--- src/rtl/alu_op_sequencer_pkg.sv ---
// Shared definitions for the ALU command sequencer: opcode encodings, default widths, FSM states.
package alu_pkg;
   localparam int DATA_W_DEF = 8;
   localparam int OP_W_DEF   = 4;

   localparam logic [3:0] ALU_ADD = 4'd0;
   localparam logic [3:0] ALU_SUB = 4'd1;
   localparam logic [3:0] ALU_AND = 4'd2;
   localparam logic [3:0] ALU_OR  = 4'd3;
   localparam logic [3:0] ALU_XOR = 4'd4;
   localparam logic [3:0] ALU_NOT = 4'd5;
   localparam logic [3:0] ALU_SHL = 4'd6;
   localparam logic [3:0] ALU_SHR = 4'd7;
   localparam logic [3:0] ALU_GT  = 4'd8;
   localparam logic [3:0] ALU_EQ  = 4'd9;

   typedef enum logic [1:0] {
      IDLE  = 2'd0,
      ISSUE = 2'd1,
      RESP  = 2'd2
   } state_t;

   // Only the arithmetic ops produce a carry worth reporting.
   function automatic logic carry_op(input logic [3:0] op);
      return (op == ALU_ADD) || (op == ALU_SUB);
   endfunction
endpackage

--- src/rtl/alu_op_sequencer_if.sv ---
// Command, ALU and response signals of the sequencer; master = controller/ALU side, slave = sequencer.
interface alu_op_sequencer_if #(
   parameter int DATA_W = 8,
   parameter int OP_W   = 4,
   parameter int NREGS  = 4
);
   localparam int RIDX_W = $clog2(NREGS);

   logic              cmd_valid;
   logic              cmd_ready;
   logic [OP_W-1:0]   cmd_op;
   logic [RIDX_W-1:0] cmd_dst;
   logic [RIDX_W-1:0] cmd_src_a;
   logic [RIDX_W-1:0] cmd_src_b;
   logic              cmd_imm_en;
   logic [DATA_W-1:0] cmd_imm;
   logic [DATA_W-1:0] alu_a;
   logic [DATA_W-1:0] alu_b;
   logic [OP_W-1:0]   alu_opcode;
   logic [DATA_W-1:0] alu_result;
   logic              alu_zero;
   logic              alu_carry;
   logic              rsp_valid;
   logic              rsp_ready;
   logic [DATA_W-1:0] rsp_result;
   logic              rsp_zero;
   logic              rsp_carry;

   modport master (
      output cmd_valid, cmd_op, cmd_dst, cmd_src_a, cmd_src_b, cmd_imm_en, cmd_imm,
      input  cmd_ready,
      input  alu_a, alu_b, alu_opcode,
      output alu_result, alu_zero, alu_carry,
      input  rsp_valid, rsp_result, rsp_zero, rsp_carry,
      output rsp_ready
   );

   modport slave (
      input  cmd_valid, cmd_op, cmd_dst, cmd_src_a, cmd_src_b, cmd_imm_en, cmd_imm,
      output cmd_ready,
      output alu_a, alu_b, alu_opcode,
      input  alu_result, alu_zero, alu_carry,
      output rsp_valid, rsp_result, rsp_zero, rsp_carry,
      input  rsp_ready
   );
endinterface

--- src/rtl/alu_op_sequencer_regfile.sv ---
// Local register file: NREGS x DATA_W, two asynchronous read ports, one synchronous write port.
module alu_regfile #(
   parameter  int DATA_W = 8,
   parameter  int NREGS  = 4,
   localparam int RIDX_W = $clog2(NREGS)
) (
   input  logic              clk,
   input  logic              rst_n,
   input  logic [RIDX_W-1:0] raddr_a,
   input  logic [RIDX_W-1:0] raddr_b,
   output logic [DATA_W-1:0] rdata_a,
   output logic [DATA_W-1:0] rdata_b,
   input  logic              we,
   input  logic [RIDX_W-1:0] waddr,
   input  logic [DATA_W-1:0] wdata
);
   logic [DATA_W-1:0] mem [NREGS];

   always_ff @(posedge clk) begin
      if (!rst_n) begin
         for (int i = 0; i < NREGS; i++) mem[i] <= '0;
      end else if (we) begin
         mem[waddr] <= wdata;
      end
   end

   assign rdata_a = mem[raddr_a];
   assign rdata_b = mem[raddr_b];
endmodule

--- src/rtl/alu_op_sequencer.sv ---
// Sequences register-level ops through an external ALU: IDLE -> ISSUE -> RESP.
// Optional ALU_OP_COUNT_EN adds a 16-bit op_count of completed responses.
module alu_op_sequencer
   import alu_pkg::*;
#(
   parameter  int DATA_W = DATA_W_DEF,
   parameter  int OP_W   = OP_W_DEF,
   parameter  int NREGS  = 4,
   localparam int RIDX_W = $clog2(NREGS)
) (
   input  logic clk,
   input  logic rst_n,
`ifdef ALU_OP_COUNT_EN
   output logic [15:0] op_count,
`endif
   alu_op_sequencer_if.slave bus
);
   state_t            state, state_nx;
   logic [RIDX_W-1:0] dst_q;
   logic [DATA_W-1:0] rd_a, rd_b;
   logic              accept, rsp_fire, wr_en;

   assign accept   = bus.cmd_valid && bus.cmd_ready;
   assign rsp_fire = bus.rsp_valid && bus.rsp_ready;

   always_ff @(posedge clk) begin
      if (!rst_n) state <= IDLE;
      else        state <= state_nx;
   end

   always_comb begin
      state_nx = state;
      case (state)
         IDLE:    if (bus.cmd_valid) state_nx = ISSUE;
         ISSUE:   state_nx = RESP;
         RESP:    if (bus.rsp_ready) state_nx = IDLE;
         default: state_nx = IDLE;
      endcase
   end

   always_comb begin
      bus.cmd_ready = (state == IDLE);
      bus.rsp_valid = (state == RESP);
      wr_en         = (state == ISSUE);
   end

   alu_regfile #(.DATA_W(DATA_W), .NREGS(NREGS)) u_regfile (
      .clk     (clk),
      .rst_n   (rst_n),
      .raddr_a (bus.cmd_src_a),
      .raddr_b (bus.cmd_src_b),
      .rdata_a (rd_a),
      .rdata_b (rd_b),
      .we      (wr_en),
      .waddr   (dst_q),
      .wdata   (bus.alu_result)
   );

   // Operands are captured at accept; ALU outputs are captured at the end of ISSUE.
   always_ff @(posedge clk) begin
      if (!rst_n) begin
         bus.alu_a      <= '0;
         bus.alu_b      <= '0;
         bus.alu_opcode <= '0;
         dst_q          <= '0;
         bus.rsp_result <= '0;
         bus.rsp_zero   <= 1'b0;
         bus.rsp_carry  <= 1'b0;
      end else begin
         if (accept) begin
            bus.alu_a      <= rd_a;
            bus.alu_b      <= bus.cmd_imm_en ? bus.cmd_imm : rd_b;
            bus.alu_opcode <= bus.cmd_op;
            dst_q          <= bus.cmd_dst;
         end
         if (wr_en) begin
            bus.rsp_result <= bus.alu_result;
            bus.rsp_zero   <= bus.alu_zero;
            bus.rsp_carry  <= bus.alu_carry && carry_op(4'(bus.alu_opcode));
         end
      end
   end

`ifdef ALU_OP_COUNT_EN
   always_ff @(posedge clk) begin
      if (!rst_n)        op_count <= '0;
      else if (rsp_fire) op_count <= op_count + 16'd1;
   end
`else
   logic unused_fire;
   assign unused_fire = rsp_fire;
`endif
endmodule

--- src/flat_wrapper.sv ---
// flat-port wrapper written by rule: the top's interface ports become plain ports
module alu_op_sequencer_flat import alu_pkg::*;
#(
   parameter  int DATA_W = DATA_W_DEF,
   parameter  int OP_W   = OP_W_DEF,
   parameter  int NREGS  = 4,
   localparam int RIDX_W = $clog2(NREGS)
)
  (clk, rst_n, bus_cmd_valid, bus_cmd_op, bus_cmd_dst, bus_cmd_src_a, bus_cmd_src_b, bus_cmd_imm_en, bus_cmd_imm, bus_cmd_ready, bus_alu_a, bus_alu_b, bus_alu_opcode, bus_alu_result, bus_alu_zero, bus_alu_carry, bus_rsp_valid, bus_rsp_result, bus_rsp_zero, bus_rsp_carry, bus_rsp_ready);
  alu_op_sequencer_if #(.DATA_W(DATA_W), .OP_W(OP_W), .NREGS(NREGS)) bus_i ();
  input  logic clk;
  input  logic rst_n;
  input wire logic [$bits(bus_i.cmd_valid)-1:0] bus_cmd_valid;
  input wire logic [$bits(bus_i.cmd_op)-1:0] bus_cmd_op;
  input wire logic [$bits(bus_i.cmd_dst)-1:0] bus_cmd_dst;
  input wire logic [$bits(bus_i.cmd_src_a)-1:0] bus_cmd_src_a;
  input wire logic [$bits(bus_i.cmd_src_b)-1:0] bus_cmd_src_b;
  input wire logic [$bits(bus_i.cmd_imm_en)-1:0] bus_cmd_imm_en;
  input wire logic [$bits(bus_i.cmd_imm)-1:0] bus_cmd_imm;
  output wire logic [$bits(bus_i.cmd_ready)-1:0] bus_cmd_ready;
  output wire logic [$bits(bus_i.alu_a)-1:0] bus_alu_a;
  output wire logic [$bits(bus_i.alu_b)-1:0] bus_alu_b;
  output wire logic [$bits(bus_i.alu_opcode)-1:0] bus_alu_opcode;
  input wire logic [$bits(bus_i.alu_result)-1:0] bus_alu_result;
  input wire logic [$bits(bus_i.alu_zero)-1:0] bus_alu_zero;
  input wire logic [$bits(bus_i.alu_carry)-1:0] bus_alu_carry;
  output wire logic [$bits(bus_i.rsp_valid)-1:0] bus_rsp_valid;
  output wire logic [$bits(bus_i.rsp_result)-1:0] bus_rsp_result;
  output wire logic [$bits(bus_i.rsp_zero)-1:0] bus_rsp_zero;
  output wire logic [$bits(bus_i.rsp_carry)-1:0] bus_rsp_carry;
  input wire logic [$bits(bus_i.rsp_ready)-1:0] bus_rsp_ready;
  assign bus_i.cmd_valid = bus_cmd_valid;
  assign bus_i.cmd_op = bus_cmd_op;
  assign bus_i.cmd_dst = bus_cmd_dst;
  assign bus_i.cmd_src_a = bus_cmd_src_a;
  assign bus_i.cmd_src_b = bus_cmd_src_b;
  assign bus_i.cmd_imm_en = bus_cmd_imm_en;
  assign bus_i.cmd_imm = bus_cmd_imm;
  assign bus_cmd_ready = bus_i.cmd_ready;
  assign bus_alu_a = bus_i.alu_a;
  assign bus_alu_b = bus_i.alu_b;
  assign bus_alu_opcode = bus_i.alu_opcode;
  assign bus_i.alu_result = bus_alu_result;
  assign bus_i.alu_zero = bus_alu_zero;
  assign bus_i.alu_carry = bus_alu_carry;
  assign bus_rsp_valid = bus_i.rsp_valid;
  assign bus_rsp_result = bus_i.rsp_result;
  assign bus_rsp_zero = bus_i.rsp_zero;
  assign bus_rsp_carry = bus_i.rsp_carry;
  assign bus_i.rsp_ready = bus_rsp_ready;
  alu_op_sequencer #(.DATA_W(DATA_W), .OP_W(OP_W), .NREGS(NREGS)) u_core (.clk(clk), .rst_n(rst_n), .bus(bus_i));
endmodule
--- config.mk ---
export PLATFORM = ihp-sg13g2
export DESIGN_NAME = alu_op_sequencer_flat
export DESIGN_NICKNAME = d
export VERILOG_FILES = /design/src/rtl/alu_op_sequencer_pkg.sv /design/src/rtl/alu_op_sequencer_if.sv /design/src/rtl/alu_op_sequencer_regfile.sv /design/src/rtl/alu_op_sequencer.sv /design/src/flat_wrapper.sv
export SDC_FILE = /design/constraint.sdc
export NUM_CORES = 1
export LEC_CHECK = 0
export BUFFER_PORTS_ARGS = -buffer_cell sg13g2_buf_2
export CORE_ASPECT_RATIO = 1.2
export CORE_MARGIN = 20
export CORE_UTILIZATION = 24
export CTS_CLUSTER_DIAMETER = 150
export DETAILED_ROUTE_END_ITERATION = 10
export PLACE_DENSITY = 0.45
export REMOVE_ABC_BUFFERS = 1
export SYNTH_ARGS = -nofsm -noshare
export SYNTH_HDL_FRONTEND = slang
export SYNTH_HIERARCHICAL = 1
export SYNTH_SLANG_ARGS = --single-unit
--- constraint.sdc ---
create_clock -name clk -period 2.2 [get_ports clk]
set_input_delay 0.33 -clock clk [delete_from_list [all_inputs] [get_ports clk]]
set_output_delay 0.33 -clock clk [all_outputs]
set_load 0.005 [all_outputs]
==> results.yml <==
logic_synthesis:
  syn_inst: 313
  ys_warn_count: 5
  synth_seq_cells: 66
  syn_area_sq_um: 6270
  avgSynthCellArea_sq_um: 20.0
  synth_cell_type_count: 25
  seq_area_frac_synth_pct: 51.6
worst_setup_path:
  critPathBufInv: 2
  worstSetupPathType: "reg -> reg"
  crit_slowest_cell: "nor2b_2"
  r2r_slack_ns: 0.96
  max_stage_delay_ns: 0.21
  worstPathCellList: "nor2b_2 > buf_1 > nand3_1 > buf_1 > nand3_1 > o21ai_1"
  crit_fanout: 8
  cp.required_ns: 2.37
  endpoint_kind: "register"
  reg2regPathDepth: 6
  path_delay_family: "simple AND/OR/NAND/NOR gates"
  worstPathArrival_ns: 1.40
  reg2reg_from: "u_core/state[0]$_SDFFE_PN0P_"
  crit_path_start_kind: "register"
  r2r-end: "u_core/u_regfile/mem[3][7]$_DFFE_PP_"
sta:
  skew_ns: 0.00410
  fin_crit_sh_pct: 56.1
  rsz0062_at_grt: "false"
  hold_viol_final: 0
  drv_slew: 0
  fin_setup_tns_ns: 0
  drv_fanout: 1
  fmax_mhz: 810
  slew_headroom_pct: 88.8
  finalCriticalPeriod_ns: 1.24
  setup_violations: 0
  tightest_slew_ns: 0.280
power_and_ir_drop:
  ir_worst_vdd_v: 0.00556
  power.density_nw_per_um2: 437
  leakage_nw: 1130
detailed_routing:
  routedLengthmetal2_um: 7100
  wl_metal3_um: 5750
  via_per_inst: 5.54
  first_pass_iters: 4
  wl_metal4_um: 74
  ant_nets: 0
  vias: 2650
  drt-total-wl_um: 12900
  drc: 0
  drtIter0Drc: 95
  wl_per_cell_um: 27.0
final_layout:
  final_cells: 478
  final_cell_mix: "dfrbpq_1 (66), tiehi (66), buf_2 (64), o21ai_1 (39), buf_1 (37)"
  fin_nets: 499
  drive_gt1_share_pct: 17.8
  area_growth_pct: 27.3
  diodes: 0
cts:
  clk_path_buf_depth: 2
  cts_made_buffers: 17
  worstSkewPairLatency_ns: 0.29
  path_clk_slew_ns: 0.03
  cts_tree: "done"
  cts_setup_buffers: 0
  cts_max_level: 4
  cts_hold_buf: 0
  cts-root-buf: "buf_8"
  numClockSinks: 66
  cts_resized: 0
die:
  die_height_um: 217
  ios: 65
  rows: 46
  taps: 0
  die_x_um: 188
  die_area_sq_um: 40700
  core_area_sq_um: 25500
  start_util_pct: 24.5
global_routing:
  grt_overflow: 0
  grt_pass1_vias: 2869
  metal3_usage_pct: 6.95
  globalRoutemetal2Util_pct: 11.1
  track_usage_pct: 4.40
  grt_pass1_wl_um: 19900
  grtUsagemetal4_pct: 0
  grt_max_degree: 17
  top_usage_layer: "Metal2"
  antenna_found_initial: 0
run_status:
  violations: "fanout limit"
  status: "finished, violations left"
min_path:
  hold_depth: 3
  hold_end: "u_core/bus.alu_opcode[1]$_SDFFE_PN0P_"
  hold_path_class: "in -> reg"
  min_from: "bus_cmd_op[1]"
job:
  drv_cap: 0
place:
  hpwlAfterDp_um: 10200
  portBuffers: 64
  gp_congestion: 0.513
  dp_cells: 447
==> per-layer routing <==
| metal | vias to the layer above | share of wire [%] |
|---|---|---|
| Metal5 | - | 0 |
| Metal4 | 0 | 0.57 |
| Metal3 | 19 | 44 |
| Metal2 | 1190 | 55 |
| Metal1 | 1441 | - |
==> where the power goes <==
group          internal, W  switching (W)  total [W]
clock network      0.00111       0.000462    0.00157
registers          0.00168      0.0000159    0.00169
logic             0.000117       0.000111   0.000228
==> cells by family after synthesis <==
group | count (synthesis) | synth area share (%)
and+or+nand+nor | 124 | 18.5
DFF | 66 | 51.6
AOI/OAI and AO/OA | 48 | 7.41
buffers and inverters | 40 | 7.61
muxes | 33 | 14.6
other | 2 | 0.232
==> state kept, by name, indices dropped and copies added (netlist names) <==
signal                 cells
u_core/bus.rsp_zero        1
u_core/state               2
u_core/bus.rsp_carry       1
u_core/dst_q               2
u_core/bus.alu_opcode      4
u_core/bus.rsp_result      8
u_core/u_regfile/mem      32
u_core/bus.alu_b           8
u_core/bus.alu_a           8
==> per-stage QoR <==
step / utilization [%] / hold WS (ns) / worst slack, ns / area, sq um / power, W
CTS: 31.2 / 0.185 / 0.917 / 7980 / 0.00353
global route: 31.2 / 0.187 / 0.818 / 7980 / 0.00360
global placement: 28.0 / 0.287 / 0.923 / 7150 / 0.00194
floorplan: - / 0.275 / 0.961 / 6300 / 0.00182
finish: 31.2 / 0.208 / 0.965 / 7980 / 0.00349
detailed placement: 28.0 / 0.288 / 0.922 / 7150 / 0.00194
==> area by class of cell <==
| cell class | count | area, sq um |
|---|---|---|
| fill | 1726 | 17600 |
| sequential | 66 | 3230 |
| multi-input combinational | 205 | 2540 |
| timing repair buffer | 101 | 849 |
| clock buffer | 17 | 749 |
| tie | 66 | 479 |
| clock inverter | 14 | 76.2 |
| inverter | 9 | 49.0 |
==> cell usage after synthesis <==
cell	count	share of area, %
buf_2	8	1.2
nand2_1	31	3.6
nand2b_1	8	1.2
mux2_1	17	4.9
nor2b_2	2	0.41
buf_4	5	1.2
nand2b_2	1	0.23
a21o_1	8	1.6
nand4_1	23	4.0
and3_1	8	1.6
tiehi	2	0.23
o21ai_1	39	5.6
and2_1	19	2.8
nand3b_1	2	0.41
buf_16	1	0.72
dfrbpq_1	66	52
mux4_1	16	9.7
nor2_1	1	0.12
nor2b_1	3	0.43
nand3_1	25	3.6
buf_8	7	2.6
nor2_2	1	0.17
inv_1	9	0.78
buf_1	10	1.2
a21oi_1	1	0.14
==> worst register-to-register path, stage delays in order, from the launching register on <==
cell      delay [ns]
dfrbpq_1        0.20
nor2b_2         0.21
buf_1           0.17
nand3_1         0.19
buf_1           0.21
nand3_1         0.08
o21ai_1         0.05
==> how the worst max path moves through the flow <==
stage,startpoint,endpoint,slack [ns],depth (start not counted)
after floorplan,u_core/state[0]$_SDFFE_PN0P_,u_core/u_regfile/mem[3][4]$_DFFE_PP_,0.96,4
after global placement,rst_n,u_core/u_regfile/mem[0][5]$_SDFFCE_PN0P_,0.92,7
after detailed placement,rst_n,u_core/u_regfile/mem[0][5]$_SDFFCE_PN0P_,0.92,7
after CTS,u_core/state[0]$_SDFFE_PN0P_,u_core/u_regfile/mem[0][3]$_SDFFCE_PN0P_,0.92,5
after global routing,u_core/state[0]$_SDFFE_PN0P_,u_core/u_regfile/mem[2][0]$_SDFFCE_PN0P_,0.82,6
final,u_core/state[0]$_SDFFE_PN0P_,u_core/u_regfile/mem[3][7]$_DFFE_PP_,0.96,6
(Power assumes the default switching activity.)
